--- src/rtl/pipelined_addsub_if.sv ---
// -----------------------------------------------------------------------------
// pipelined_addsub_if
//
// Purpose:
//   Groups the operand-side and result-side valid/ready channels of the
//   pipelined adder/subtractor into one bundle.
//
// Signals:
//   in_valid   operands and mode are valid this cycle        (source -> block)
//   in_ready   block accepts the input this cycle            (block -> source)
//   in_a       operand A, WIDTH bits                         (source -> block)
//   in_b       operand B, WIDTH bits                         (source -> block)
//   in_sub     0 = A+B, 1 = A-B                              (source -> block)
//   out_valid  result is valid this cycle                    (block -> sink)
//   out_ready  downstream accepts the result                 (sink  -> block)
//   out_sum    result modulo 2^WIDTH                         (block -> sink)
//   out_cout   unsigned carry-out (subtract: 1 = no borrow)  (block -> sink)
//   out_ovf    signed two's-complement overflow              (block -> sink)
//   out_zero   out_sum == 0                                  (block -> sink)
//
// Modports:
//   master  the environment side: drives operands and out_ready.
//   slave   the arithmetic block side: drives in_ready and the result.
// -----------------------------------------------------------------------------
interface pipelined_addsub_if #(
    parameter int WIDTH = 32
);
    logic             in_valid;
    logic             in_ready;
    logic [WIDTH-1:0] in_a;
    logic [WIDTH-1:0] in_b;
    logic             in_sub;

    logic             out_valid;
    logic             out_ready;
    logic [WIDTH-1:0] out_sum;
    logic             out_cout;
    logic             out_ovf;
    logic             out_zero;

    modport master (
        output in_valid,
        output in_a,
        output in_b,
        output in_sub,
        output out_ready,
        input  in_ready,
        input  out_valid,
        input  out_sum,
        input  out_cout,
        input  out_ovf,
        input  out_zero
    );

    modport slave (
        input  in_valid,
        input  in_a,
        input  in_b,
        input  in_sub,
        input  out_ready,
        output in_ready,
        output out_valid,
        output out_sum,
        output out_cout,
        output out_ovf,
        output out_zero
    );
endinterface : pipelined_addsub_if

--- src/rtl/pipelined_addsub.sv ---
// -----------------------------------------------------------------------------
// pipelined_addsub
//
// Purpose:
//   WIDTH-bit adder/subtractor split into STAGES chunks of CW = WIDTH/STAGES
//   bits. Each pipeline stage adds one chunk and registers the carry into the
//   next stage. The whole pipe advances together and freezes together when the
//   result at the output is not taken (global stall), so results leave in
//   acceptance order with no drops or duplicates.
//
// Ports:
//   clk   single clock, all state updates on the rising edge
//   rst   synchronous, active-high reset; clears every stage and the outputs
//   bus   pipelined_addsub_if.slave:
//           in_valid/in_ready/in_a/in_b/in_sub    operand channel
//           out_valid/out_ready                   result channel handshake
//           out_sum/out_cout/out_ovf/out_zero     result and flags
//
// Timing:
//   An operation accepted at edge N is visible with out_valid high after
//   edge N+STAGES-1. Stage k register holds the operation after chunk k has
//   been computed; the last stage register is the output register.
// -----------------------------------------------------------------------------
module pipelined_addsub #(
    parameter int WIDTH  = 32,
    parameter int STAGES = 4
) (
    input  logic              clk,
    input  logic              rst,
    pipelined_addsub_if.slave bus
);

    localparam int CW   = WIDTH / STAGES;
    localparam int LAST = STAGES - 1;

    if (STAGES < 1 || (WIDTH % STAGES) != 0) begin : g_bad_params
        $error("pipelined_addsub: WIDTH must be a positive multiple of STAGES");
    end

    // -------------------------------------------------------------------------
    // Stage state. Entry k is the register at the output of stage k.
    //   a_q/b_q  operands travelling with the operation (b already inverted
    //            for subtract); chunks above k are still to be consumed
    //   s_q      partial sum; chunks 0..k are final
    //   c_q      carry out of chunk k, i.e. carry into chunk k+1
    // -------------------------------------------------------------------------
    logic             vld_q [STAGES];
    logic [WIDTH-1:0] a_q   [STAGES];
    logic [WIDTH-1:0] b_q   [STAGES];
    logic [WIDTH-1:0] s_q   [STAGES];
    logic             c_q   [STAGES];
    logic             ovf_q;

    logic             vld_d [STAGES];
    logic [WIDTH-1:0] a_d   [STAGES];
    logic [WIDTH-1:0] b_d   [STAGES];
    logic [WIDTH-1:0] s_d   [STAGES];
    logic             c_d   [STAGES];
    logic             ovf_d;

    logic             stall;

    // The pipe moves as one unit: it only freezes when the output holds a
    // result that the sink refuses. A bubble at the output never blocks.
    assign stall        = vld_q[LAST] && !bus.out_ready;
    assign bus.in_ready = !stall;

    // -------------------------------------------------------------------------
    // Per-stage chunk adder
    // -------------------------------------------------------------------------
    for (genvar k = 0; k < STAGES; k++) begin : g_stage
        logic [WIDTH-1:0] s_prev;
        logic             carry_in;
        logic [CW:0]      chunk;
        logic [WIDTH-1:0] s_ins;

        if (k == 0) begin : g_head
            // Subtract is A + ~B + 1: invert B once here and feed the +1 in
            // as the carry into chunk 0. The inverted B then travels with the
            // operation so later stages do not need to know the mode.
            assign vld_d[k]  = bus.in_valid;
            assign a_d[k]    = bus.in_a;
            assign b_d[k]    = bus.in_sub ? ~bus.in_b : bus.in_b;
            assign s_prev    = '0;
            assign carry_in  = bus.in_sub;
        end else begin : g_body
            assign vld_d[k]  = vld_q[k-1];
            assign a_d[k]    = a_q[k-1];
            assign b_d[k]    = b_q[k-1];
            assign s_prev    = s_q[k-1];
            assign carry_in  = c_q[k-1];
        end

        assign chunk = {1'b0, a_d[k][k*CW +: CW]}
                     + {1'b0, b_d[k][k*CW +: CW]}
                     + {{CW{1'b0}}, carry_in};

        // NOTE: every variable written in always_comb gets a full default
        // before any partial update; otherwise the untouched bits would have
        // to remember their old value and a latch would be inferred.
        always_comb begin
            s_ins                = s_prev;
            s_ins[k*CW +: CW]    = chunk[CW-1:0];
        end

        assign s_d[k] = s_ins;
        assign c_d[k] = chunk[CW];
    end : g_stage

    // Signed overflow: both addends share a sign and the result sign differs.
    // This equals carry-into-MSB XOR carry-out-of-MSB. b_d is the possibly
    // inverted B, so the same rule covers subtract.
    assign ovf_d = (a_d[LAST][WIDTH-1] == b_d[LAST][WIDTH-1])
                && (s_d[LAST][WIDTH-1] != a_d[LAST][WIDTH-1]);

    // -------------------------------------------------------------------------
    // Pipeline registers
    // -------------------------------------------------------------------------
    // NOTE: sequential state is written with non-blocking assignments so that
    // every stage samples its predecessor's value from before the edge; with
    // blocking assignments an operation would shoot through several stages.
    always_ff @(posedge clk) begin
        if (rst) begin
            // NOTE: the data registers are cleared along with the valid bits
            // because the result and flags must read 0 straight after reset,
            // not just be marked invalid.
            for (int k = 0; k < STAGES; k++) begin
                vld_q[k] <= 1'b0;
                a_q[k]   <= '0;
                b_q[k]   <= '0;
                s_q[k]   <= '0;
                c_q[k]   <= 1'b0;
            end
            ovf_q <= 1'b0;
        end else if (!stall) begin
            for (int k = 0; k < STAGES; k++) begin
                vld_q[k] <= vld_d[k];
                a_q[k]   <= a_d[k];
                b_q[k]   <= b_d[k];
                s_q[k]   <= s_d[k];
                c_q[k]   <= c_d[k];
            end
            ovf_q <= ovf_d;
        end
    end

    // -------------------------------------------------------------------------
    // Outputs, all taken from the last stage register
    // -------------------------------------------------------------------------
    assign bus.out_valid = vld_q[LAST];
    assign bus.out_sum   = s_q[LAST];
    assign bus.out_cout  = c_q[LAST];
    assign bus.out_ovf   = ovf_q;
    // Qualified with valid so the flag reads 0 after reset even though the
    // cleared sum register is itself zero.
    assign bus.out_zero  = vld_q[LAST] && (s_q[LAST] == '0);

endmodule : pipelined_addsub

--- src/flat_wrapper.sv ---
// flat-port wrapper written by rule: the top's interface ports become plain ports
module pipelined_addsub_flat 
#(
    parameter int WIDTH  = 32,
    parameter int STAGES = 4
)
  (clk, rst, bus_in_valid, bus_in_a, bus_in_b, bus_in_sub, bus_out_ready, bus_in_ready, bus_out_valid, bus_out_sum, bus_out_cout, bus_out_ovf, bus_out_zero);
  pipelined_addsub_if #(.WIDTH(WIDTH)) bus_i ();
  input  logic clk;
  input  logic rst;
  input wire logic [$bits(bus_i.in_valid)-1:0] bus_in_valid;
  input wire logic [$bits(bus_i.in_a)-1:0] bus_in_a;
  input wire logic [$bits(bus_i.in_b)-1:0] bus_in_b;
  input wire logic [$bits(bus_i.in_sub)-1:0] bus_in_sub;
  input wire logic [$bits(bus_i.out_ready)-1:0] bus_out_ready;
  output wire logic [$bits(bus_i.in_ready)-1:0] bus_in_ready;
  output wire logic [$bits(bus_i.out_valid)-1:0] bus_out_valid;
  output wire logic [$bits(bus_i.out_sum)-1:0] bus_out_sum;
  output wire logic [$bits(bus_i.out_cout)-1:0] bus_out_cout;
  output wire logic [$bits(bus_i.out_ovf)-1:0] bus_out_ovf;
  output wire logic [$bits(bus_i.out_zero)-1:0] bus_out_zero;
  assign bus_i.in_valid = bus_in_valid;
  assign bus_i.in_a = bus_in_a;
  assign bus_i.in_b = bus_in_b;
  assign bus_i.in_sub = bus_in_sub;
  assign bus_i.out_ready = bus_out_ready;
  assign bus_in_ready = bus_i.in_ready;
  assign bus_out_valid = bus_i.out_valid;
  assign bus_out_sum = bus_i.out_sum;
  assign bus_out_cout = bus_i.out_cout;
  assign bus_out_ovf = bus_i.out_ovf;
  assign bus_out_zero = bus_i.out_zero;
  pipelined_addsub #(.WIDTH(WIDTH), .STAGES(STAGES)) u_core (.clk(clk), .rst(rst), .bus(bus_i));
endmodule
--- config.mk ---
export PLATFORM = ihp-sg13g2
export DESIGN_NAME = pipelined_addsub_flat
export DESIGN_NICKNAME = d
export VERILOG_FILES = /design/src/rtl/pipelined_addsub_if.sv /design/src/rtl/pipelined_addsub.sv /design/src/flat_wrapper.sv
export SDC_FILE = /design/constraint.sdc
export NUM_CORES = 1
export LEC_CHECK = 0
export BUFFER_PORTS_ARGS = -buffer_cell sg13g2_buf_1
export CAP_MARGIN = 10
export CORE_MARGIN = 25
export CORE_UTILIZATION = 40
export DETAILED_ROUTE_END_ITERATION = 8
export GPL_TIMING_DRIVEN = 0
export HOLD_SLACK_MARGIN = 0.1
export SLEW_MARGIN = 20
export SYNTH_ARGS = -nofsm -noshare
export SYNTH_HDL_FRONTEND = slang
export SYNTH_SLANG_ARGS = --single-unit
--- constraint.sdc ---
create_clock -name clk -period 1.55 [get_ports clk]
set_input_delay 0.0775 -clock clk [delete_from_list [all_inputs] [get_ports clk]]
set_output_delay 0.0775 -clock clk [all_outputs]
set_load 0.01 [all_outputs]
# --- Yosys cells after proc, flatten, opt, wreduce, memory -nomap -nowiden ---
# Memory sizes are Yosys's and may differ from the RTL's.
# Cells that the tools add are included.
totals:
  register_bits: 1
  ram_bits: 392
  inputBits: 69
  out_inout_bits: 37
  wordCells: 69
  n_memories: 5
op_classes:
  add_sub_neg: 8
  n_eq_ne: 2
  n_mux: 26
  bitwise: 21
  n_reduce_logical: 6
memory_table:
  columns: ["name", "words", "word_bits", "read_ports", "rd_ports_with_merged_regs", "write_ports", "line_no", "rtl"]
  rows:
  - ["u_core.a_q", 4, 32, 3, 0, 4, "pipelined_addsub.sv:48", "logic [WIDTH-1:0] a_q [STAGES];"]
  - ["u_core.b_q", 4, 32, 3, 0, 4, "pipelined_addsub.sv:49", "logic [WIDTH-1:0] b_q [STAGES];"]
  - ["u_core.s_q", 4, 32, 4, 0, 4, "pipelined_addsub.sv:50", "logic [WIDTH-1:0] s_q [STAGES];"]
  - ["u_core.c_q", 4, 1, 4, 0, 4, "pipelined_addsub.sv:51", "logic c_q [STAGES];"]
  - ["u_core.vld_q", 4, 1, 4, 0, 4, "pipelined_addsub.sv:47", "logic vld_q [STAGES];"]
op_table:
  columns: ["cell", "count"]
  rows:
  - ["2-to-1 mux 32 bit", 13]
  - ["adder 8 x 8 -> 9 bit", 4]
  - ["adder 9 x 1 -> 9 bit", 4]
  - ["logical NOT 32 bit", 1]
  - ["NOT 32 bit", 1]
  - ["OR 1 bit", 20]
  - ["2-to-1 mux 1 bit", 13]
  - ["logical AND 1 bit", 3]
  - ["logical NOT 1 bit", 2]
  - ["equality test 1 bit", 1]
  - ["inequality test 1 bit", 1]

# --- Longest topological paths before layout ---
# Gate-level depths: netlist of the first run.
depth:
  ltp_word: 6
  ltp_mapped: 9
  ltp_nobuf: 7

# --- Worst setup path after synthesis of the first run ---
# OpenSTA, ideal clock, no wires.
synth_timing:
  kind: "reg-to-reg"
  start: "memory u_core.b_q[1][19] (netlist: u_core.b_q[0][51])"
  end: "memory u_core.s_q[2][23] (netlist: u_core.s_q[0][87])"
  setup_ns: 0.121
  arrival_time_ns: 1.215
  t_required_ns: 1.429
  path_slack_ns: 0.214
  stages_incl_launch_ff: 9
  path_buffers: 1
  path_cell_list: "dfrbpq_1 buf_2 xor2_1 and2_1 nand4_1 and3_1 nor4_1 and3_1 nor3_1"
synth_lines:
  columns: ["item", "line_no"]
  rows:
  - ["from (decl)", "pipelined_addsub.sv:49"]
  - ["to (decl)", "pipelined_addsub.sv:50"]

==> results of run 1 <==
## registers in the layout, summed over array words and instances, names as in the netlist
name                flops
u_core.vld_q            4
u_core.b_q             48
u_core.a_q             48
u_core.c_q              4
u_core.bus.out_ovf      1
u_core.s_q             80
## Yosys cell counts, drive strengths merged
library cell	instances	area share, %
nand2	286	12
dfrbpq	185	51
a21oi	157	8.1
nor2	112	4.6
buf	87	3.9
nor3	53	2.7
xnor2	42	3.5
o21ai	40	2.1
xor2	39	3.2
nand3	29	1.5
inv	22	0.71
nor4	11	0.68
and2	10	0.51
or2	10	0.51
a21o	9	0.65
nand4	9	0.56
a221oi	7	0.58
a22oi	7	0.43
and3	7	0.50
nand2b	7	0.36
mux2	6	0.62
nor2b	5	0.26
or4	4	0.33
nand3b	3	0.22
or3	3	0.22
and4	1	0.082
tiehi	1	0.041
## where the power goes
group	total [W]	internal (W)	switching, W
Sequential	0.00694	0.00681	0.000128
Clock	0.00460	0.00308	0.00152
Combinational	0.000949	0.000422	0.000527
## routing by layer
layer,part of all wire (%),vias to the layer above,global-route usage (%)
Metal4,4.0,0,0.284
Metal3,42,206,12.3
Metal2,54,4103,21.1
Metal5,0,-,0
Metal1,-,4714,-
## cells by family after synthesis
kind of cell	after synthesis
AO/OA/AOI/OAI	220
XOR/XNOR	81
buffers and inverters	109
flip-flops	185
multiplexers	6
other	1
AND/OR/NAND/NOR	550
## final timing paths
| path | cells after the start | startpoint | slack, ns | to |
|---|---|---|---|---|
| hold reg to reg | 2 | u_core.s_q[0][38]$_SDFFCE_PN0P_ | 0.29 | u_core.s_q[0][38]$_SDFFCE_PN0P_ |
| hold / removal | 5 | bus_in_b[7] | 0.14 | u_core.c_q[0][0]$_SDFFCE_PN0P_ |
| setup reg to reg | 11 | u_core.vld_q[3]$_DFFE_PP_ | 0.11 | u_core.a_q[0][63]$_SDFFCE_PN0P_ |
| setup / recovery | 10 | bus_in_b[0] | 0.06 | u_core.c_q[0][0]$_SDFFCE_PN0P_ |
## worst reg2reg max path: cells and delay by family (launching register included)
family / cells / stage delay (ns)
simple gates: 2 / 0.14
compound gates: 1 / 0.08
buf+inv: 8 / 0.92
flops: 1 / 0.18
## area by class of cell
type / instances / area (um2)
repair buffers: 227 / 2270
flip-flops and latches: 185 / 9070
inverters: 22 / 129
clock buffers: 49 / 1500
fillers: 2489 / 20600
multi-input cells: 857 / 7810
tie cells: 185 / 1340
plain buffers: 87 / 720
clock inverters: 7 / 38.1
## through the flow
step | worst slack, ns | std cells | power, W
after floorplan | 0.214 | 1336 | 0.00752
final | 0.0620 | 1619 | 0.0125
after global routing | -0.0874 | 1619 | 0.0129
after CTS | 0.00118 | 1615 | 0.0125
after detailed placement | -0.541 | 1499 | 0.00782
after global placement | -0.212 | 1433 | 0.00777
## timing repair
action,in CTS,in global routing
pin swaps,2,3
setup endpoints to repair,165,102
resized for setup,37,14
setup buffers,1,4
cloned,0,0
hold endpoints to repair,61,0
hold buffers,59,0
==> results.json, run 1 <==
{
  "status": "finished with violations",
  "violations": "fanout limit",
  "ant_nets": 0,
  "grt_max_degree": 17,
  "power.density_mw_per_mm2": 546,
  "synth_comb_area_leader": "simple AND/OR/NAND/NOR gates",
  "worst_slew_pin_slew_ns": 0.378,
  "io_pins": 106,
  "cts_tree": "built",
  "clockBufferDepth": 3,
  "drive_gt1_share_pct": 6.11,
  "overflow": 0,
  "wl_metal2_um": 22700,
  "yosys_warnings": 1,
  "fin_nets": 1683,
  "start_util_pct": 40.5,
  "drc": 0,
  "wirelength_um": 42000,
  "coreArea_mm2": 0.0435,
  "numPortBuffers": 97,
  "crit_type": "in2reg",
  "via_count": 9023,
  "mostFrequentLayoutCell": "nand2_1",
  "synth_seq_area_share_pct": 51.4,
  "slew_viol_final": 0,
  "layout_common_cells": "286 x nand2_1, 218 x buf_1, 185 x tiehi, 181 x dfrbpq_1, 157 x a21oi_1",
  "cts_inserted_buffers": 49,
  "period_share_pct": 96.0,
  "vdd_ir_drop_max_mv": 10.7,
  "max_cap_violations": 0,
  "rsz0062_at_grt": "true",
  "critical_path_required_ns": 1.77,
  "gp_congestion": 0.510,
  "drv_fanout": 1,
  "grt_pass1_vias": 9090,
  "hp-class": "in2reg",
  "die_h_um": 260,
  "root_buffer": "buf_8",
  "crit_path_top_delay_cell": "dlygate4sd3_1",
  "die_area_mm2": 0.0676,
  "route.metal4.wl_um": 1670,
  "endpoint_kind": "flip-flop",
  "setup.worst_path.start_class": "input port",
  "fin_crit_ns": 1.49,
  "synth.distinct_cells": 31,
  "cp_cell_sequence": "dlygate4sd3_1 > buf_8 > nor2b_1 > o21ai_1 > nand3_1 > a221oi_1 > buf_4 > o21ai_1 > or3_1 > a221oi_1",
  "dpl_cell_area_mm2": 0.0201,
  "synth_xor_area_share_pct": 6.67,
  "antennaDiodeCount": 0,
  "firstDrtPassIters": 5,
  "path_clk_slew_ns": 0.03,
  "synth-compound-area-share_pct": 11.8,
  "max_stage_delay_ns": 0.38,
  "final_util_pct": 52.6,
  "worstSkewPairLatency_ns": 0.38,
  "relSlewSlack_pct": 84.9,
  "final_hold_viol_count": 0,
  "dr.first_iter.drc_count": 558,
  "ys_ff_latch": 185,
  "antenna_found_initial": 0,
  "n_tap_cell": 0,
  "syn_area_mm2": 0.0176,
  "clock_skew_ns": 0.0113,
  "setup_violations": 0,
  "path_max_fanout": 7,
  "muxShareOfSynthArea_pct": 0.617,
  "syn_to_final_growth_pct": 29.8,
  "metal3_length_um": 17700,
  "whs_ns": 0.136,
  "num_rows": 55,
  "fin_setup_tns_ns": 0,
  "crit_buf_inv": 3,
  "htree_levels": 5,
  "worstPathArrival_ns": 1.71,
  "synthCells": 1152,
  "vias_per_cell": 5.57,
  "fmax_ghz": 0.672,
  "crit_family": "buffers and inverters",
  "dieWidth_um": 260,
  "wire_per_inst_um": 25.9,
  "stdcell_area_mm2": 0.0229,
  "leakagePower_nw": 1410,
  "synthSimpleGateAreaFrac_pct": 24.8,
  "hpwl_um": 33300,
  "clock_sinks": 185,
  "grt_pass1_wl_um": 63400,
  "syn_avg_cell_area_um2": 15.3,
  "grt_util_all_layers_pct": 8.17
}
Note: power is estimated with default switching activity, not from simulation.
==> run 2: changes to the inputs <==
--- a/config.mk
+++ b/config.mk
@@ -7,11 +7,14 @@
 export LEC_CHECK = 0
 export BUFFER_PORTS_ARGS = -buffer_cell sg13g2_buf_1
 export CAP_MARGIN = 10
+export CELL_PAD_IN_SITES_DETAIL_PLACEMENT = 1
+export CELL_PAD_IN_SITES_GLOBAL_PLACEMENT = 1
 export CORE_MARGIN = 25
 export CORE_UTILIZATION = 40
 export DETAILED_ROUTE_END_ITERATION = 8
 export GPL_TIMING_DRIVEN = 0
 export HOLD_SLACK_MARGIN = 0.1
+export PLACE_DENSITY_LB_ADDON = 0.1
 export SLEW_MARGIN = 20
 export SYNTH_ARGS = -nofsm -noshare
 export SYNTH_HDL_FRONTEND = slang
==> run 2 against run 1 <==
The run still ends with fanout limit unresolved. Clock power barely moved. Critical path depth fell by 1. Hold slack got worse by 0.021 ns. Critical path type is now reg2out. Routed wire length rose by 9.7%. Combinational power rose by 2.5%.
==> results.json, run 2 (synthesized netlist as in run 1, its figures left out) <==
{
  "clock_skew_ns": 0.0124,
  "max_stage_delay_ns": 0.20,
  "hp-class": "in2reg",
  "via_count": 8954,
  "crit_path_top_delay_cell": "dfrbpq_2",
  "cp_cell_sequence": "inv_1 > nor2_2 > inv_2 > buf_8 > buf_4 > buf_8 > buf_4 > buf_8 > buf_2",
  "wire_per_inst_um": 28.2,
  "firstDrtPassIters": 4,
  "grt_pass1_wl_um": 69100,
  "n_tap_cell": 0,
  "final_hold_viol_count": 0,
  "mostFrequentLayoutCell": "nand2_1",
  "io_pins": 106,
  "syn_to_final_growth_pct": 30.3,
  "violations": "fanout limit",
  "die_h_um": 260,
  "power.density_mw_per_mm2": 546,
  "clock_sinks": 185,
  "layout_common_cells": "286 x nand2_1, 232 x buf_1, 185 x tiehi, 183 x dfrbpq_1, 157 x a21oi_1",
  "setup.worst_path.start_class": "flip-flop",
  "instances_no_fill": 1635,
  "antenna_found_initial": 0,
  "path_clk_slew_ns": 0.03,
  "register_area_mm2": 0.00907,
  "worstSkewPairLatency_ns": 0.38,
  "cts_tree": "built",
  "reg_top3": "u_core.s_q x80, u_core.a_q x48, u_core.b_q x48",
  "overflow": 0,
  "vdd_ir_drop_max_mv": 11.6,
  "stdcell_area_mm2": 0.0230,
  "worst_slew_pin_slew_ns": 0.396,
  "numPortBuffers": 97,
  "root_buffer": "buf_8",
  "grt_pass1_vias": 9588,
  "worstPathArrival_ns": 1.42,
  "leakagePower_nw": 1260,
  "placedCellCount": 1499,
  "ant_nets": 0,
  "finalPower_w": 0.0125,
  "path_max_fanout": 8,
  "max_cap_violations": 0,
  "rsz0062_at_grt": "true",
  "dieWidth_um": 260,
  "gp_congestion": 0.506,
  "final.fill_count": 3006,
  "die_area_mm2": 0.0676,
  "crit_path_frequent_cell": "buf_8",
  "num_rows": 55,
  "multi_input_area_mm2": 0.00778,
  "dpl_cell_area_mm2": 0.0201,
  "relSlewSlack_pct": 84.2,
  "fmax_ghz": 0.667,
  "fin_nets": 1699,
  "regMostFlops": "u_core.s_q",
  "grt_util_all_layers_pct": 8.93,
  "htree_levels": 5,
  "dr.first_iter.drc_count": 457,
  "setup_violations": 0,
  "wirelength_um": 46100,
  "largest_reg_flops": 80,
  "critical_path_required_ns": 1.47,
  "coreArea_mm2": 0.0435,
  "endpoint_kind": "output port",
  "grt_max_degree": 17,
  "status": "finished with violations",
  "cts_inserted_buffers": 49,
  "hpwl_um": 36400,
  "drc": 0,
  "period_share_pct": 96.7,
  "drv_fanout": 1,
  "start_util_pct": 40.5,
  "crit_type": "reg2out",
  "antennaDiodeCount": 0,
  "slew_viol_final": 0,
  "drive_gt1_share_pct": 5.87,
  "fin_crit_ns": 1.50,
  "clockBufferDepth": 3,
  "vias_per_cell": 5.48
}
==> run 2: routing by layer <==
layer	share of wire [%]	vias up	wire length (um)	global-route usage [%]
Metal1	-	4766	-	-
Metal3	45	116	20600	14.4
Metal4	2.0	0	908	0
Metal5	0	-	0	0
Metal2	53	4072	24600	22.1
==> run 2: metrics by stage <==
stage	setup slack [ns]	hold slack, ns	utilization [%]	TNS, ns
CTS	-0.0530	0.101	52.4	-0.0530
global route	-0.0552	0.129	52.8	-0.155
floorplan	0.214	0.188	-	0
global placement	-0.207	0.248	45.2	-10.12
finish	0.0510	0.115	52.8	0
detailed placement	-0.524	0.251	46.3	-55.78
==> run 2: critical path: cells and delay by family (launching register included) <==
family	cells	cell delay (ns)
simple gates	1	0.12
flops	1	0.20
buf+inv	8	0.70
==> run 2: final cells by class <==
type	count	share of cell area [%]
clock buffers	49	6.55
repair buffers	244	10.5
plain buffers	86	3.06
inverters	22	0.553
tie cells	185	5.84
multi-input cells	857	33.9
flip-flops and latches	185	39.5
clock inverters	7	0.166
==> run 2: final timing paths <==
check                                    endpoint  slack [ns]                             from  cells past startpoint
hold / removal     u_core.s_q[0][6]$_SDFFCE_PN0P_        0.12                      bus_in_a[6]                      4
setup / recovery                     bus_in_ready        0.05        u_core.vld_q[3]$_DFFE_PP_                      9
hold reg to reg   u_core.s_q[0][69]$_SDFFCE_PN0P_        0.29  u_core.s_q[0][69]$_SDFFCE_PN0P_                      2
setup reg to reg  u_core.s_q[0][85]$_SDFFCE_PN0P_        0.05        u_core.vld_q[3]$_DFFE_PP_                      9
==> run 2: power breakdown <==
part	total, W	switching [W]	internal (W)
clock network	0.00463	0.00155	0.00308
logic	0.000973	0.000541	0.000432
registers	0.00694	0.000135	0.00681
total	0.0125	0.00223	0.0103
==> run 2: what timing repair did <==
item / CTS / global route
setup endpoints to repair: 165 / 114
pin swaps: 0 / 11
hold buffers: 59 / 0
hold endpoints to repair: 60 / 0
setup buffers: 1 / 22
resized for setup: 38 / 11
==> run 3: changes to the inputs <==
--- a/config.mk
+++ b/config.mk
@@ -10,7 +10,9 @@
 export CELL_PAD_IN_SITES_DETAIL_PLACEMENT = 1
 export CELL_PAD_IN_SITES_GLOBAL_PLACEMENT = 1
 export CORE_MARGIN = 25
-export CORE_UTILIZATION = 40
+export CORE_UTILIZATION = 47
+export CTS_BUF_LIST = sg13g2_buf_4 sg13g2_buf_8 sg13g2_buf_16
+export CTS_CLUSTER_DIAMETER = 100
 export DETAILED_ROUTE_END_ITERATION = 8
 export GPL_TIMING_DRIVEN = 0
 export HOLD_SLACK_MARGIN = 0.1
==> run 3 against run 2 <==
The run still ends with fanout limit unresolved. Routed wire length grew 1.2%. Sequential share of layout area hardly changed. Largest cell class unchanged. Count of clock-buffer cells in the layout did not move.
==> results.json, run 3 (synthesized netlist as in run 1, its figures left out) <==
{
  "hpwl_um": 35700,
  "n_tap_cell": 0,
  "gp_congestion": 0.532,
  "grt_util_all_layers_pct": 10.5,
  "cts_inserted_buffers": 49,
  "largest_reg_flops": 80,
  "htree_levels": 5,
  "r2r_slack_ns": 0.04,
  "critical_path_required_ns": 1.80,
  "coreArea_mm2": 0.0365,
  "max_cap_violations": 0,
  "crit_path_top_delay_cell": "buf_1",
  "dieWidth_um": 244,
  "setup.worst_path.start_class": "flip-flop",
  "grt_pass1_wl_um": 70700,
  "max_stage_delay_ns": 0.24,
  "clockBufferDepth": 3,
  "vias_per_cell": 5.61,
  "fin_setup_tns_ns": 0,
  "wire_per_inst_um": 28.6,
  "io_pins": 106,
  "path_clk_slew_ns": 0.03,
  "vdd_ir_drop_max_mv": 9.51,
  "die_area_mm2": 0.0594,
  "num_rows": 50,
  "cp_cell_sequence": "inv_2 > nor2_2 > buf_8 > buf_1 > buf_2 > buf_1 > buf_1 > nand2_1 > a21oi_1",
  "finalPower_w": 0.0126,
  "worstPathArrival_ns": 1.77,
  "leakagePower_nw": 806,
  "root_buffer": "buf_8",
  "firstDrtPassIters": 5,
  "power.density_mw_per_mm2": 549,
  "final_hold_viol_count": 0,
  "worstSkewPairLatency_ns": 0.39,
  "status": "finished with violations",
  "antenna_found_initial": 0,
  "cts_tree": "built",
  "violations": "fanout limit",
  "mostFrequentLayoutCell": "nand2_1",
  "die_h_um": 244,
  "relSlewSlack_pct": 84.8,
  "fmax_ghz": 0.662,
  "fin_nets": 1695,
  "crit_family": "buffers and inverters",
  "fin_crit_ns": 1.51,
  "grt_pass1_vias": 9782,
  "crit_path_frequent_cell": "buf_1",
  "period_share_pct": 97.5,
  "wirelength_um": 46600,
  "setup_violations": 0,
  "start_util_pct": 48.3,
  "worst_slew_pin_slew_ns": 0.382,
  "syn_to_final_growth_pct": 30.2,
  "drv_fanout": 1,
  "layout_common_cells": "286 x nand2_1, 233 x buf_1, 185 x tiehi, 184 x dfrbpq_1, 156 x a21oi_1",
  "drc": 0,
  "reg_top3": "u_core.s_q x80, u_core.a_q x48, u_core.b_q x48",
  "overflow": 0,
  "antennaDiodeCount": 0,
  "clock_sinks": 185,
  "grt_max_degree": 17,
  "crit_type": "reg2reg",
  "regMostFlops": "u_core.s_q",
  "clock_skew_ns": 0.0214,
  "via_count": 9143,
  "path_max_fanout": 8,
  "drive_gt1_share_pct": 5.70,
  "ant_nets": 0,
  "slew_viol_final": 0,
  "dr.first_iter.drc_count": 446,
  "endpoint_kind": "flip-flop",
  "crit_buf_inv": 6,
  "numPortBuffers": 97,
  "hp-class": "in2reg"
}
[run 3: changes by cell type in the layout (fill, tap and decap cells not counted), sizes merged]
cell / change
buf: -4
[run 3: through the flow]
step | worst slack, ns | instance area (um2) | utilization [%] | instances | hold slack (ns)
6_report | 0.0383 | 23000 | 62.9 | 1631 | 0.121
5_1_grt | -0.0146 | 23000 | 62.9 | 1631 | 0.118
4_1_cts | -0.0364 | 22800 | 62.5 | 1615 | 0.102
3_5_place_dp | -0.384 | 20100 | 55.2 | 1499 | 0.251
3_3_place_gp | -0.138 | 19700 | 53.9 | 1433 | 0.249
2_1_floorplan | 0.214 | 19000 | - | 1336 | 0.188
[run 3: worst paths after layout]
path,startpoint,endpoint,cells past startpoint
worst min-delay path,bus_in_a[6],u_core.s_q[0][6]$_SDFFCE_PN0P_,4
worst min register to register,u_core.s_q[0][39]$_SDFFCE_PN0P_,u_core.s_q[0][71]$_SDFFCE_PN0P_,2
worst max-delay path,u_core.vld_q[3]$_DFFE_PP_,u_core.a_q[0][57]$_SDFFCE_PN0P_,9
worst max register to register,u_core.vld_q[3]$_DFFE_PP_,u_core.a_q[0][57]$_SDFFCE_PN0P_,9
[run 3: area by class of cell]
class	instances	area, um2
clock buffers	49	1500
plain buffers	87	735
repair buffers	239	2360
fillers	2472	13500
inverters	22	129
tie cells	185	1340
flip-flops and latches	185	9060
clock inverters	7	38.1
multi-input cells	857	7790
[run 3: routing by layer]
metal	part of all wire, %	up-vias	global-route usage (%)	wire, um
Metal3	42	147	16.1	19800
Metal2	55	4257	26.7	25800
Metal1	-	4739	-	-
Metal4	2.3	0	0.280	1050
Metal5	0	-	0	0
[run 3: power breakdown]
part / internal, W / switching [W]
Combinational: 0.000427 / 0.000555
Sequential: 0.00681 / 0.000137
Clock: 0.00308 / 0.00159
Total: 0.0103 / 0.00228
[run 3: repair_timing]
| action | 4_1_cts | 5_1_grt |
|---|---|---|
| endpoints found under the hold margin | 60 | 0 |
| hold buffers | 59 | 0 |
| resized for setup | 30 | 16 |
| cloned | 0 | 0 |
| setup buffers | 1 | 17 |
| pin swaps | 0 | 8 |
| setup endpoints to repair | 146 | 74 |
[run 3: worst reg2reg max path, delay by kind of cell, from the launching register on]
family / cells / stage delay, ns
AND/OR/NAND/NOR: 2 / 0.21
flip-flops: 1 / 0.20
buffers and inverters: 6 / 0.90
AO/OA/AOI/OAI: 1 / 0.08
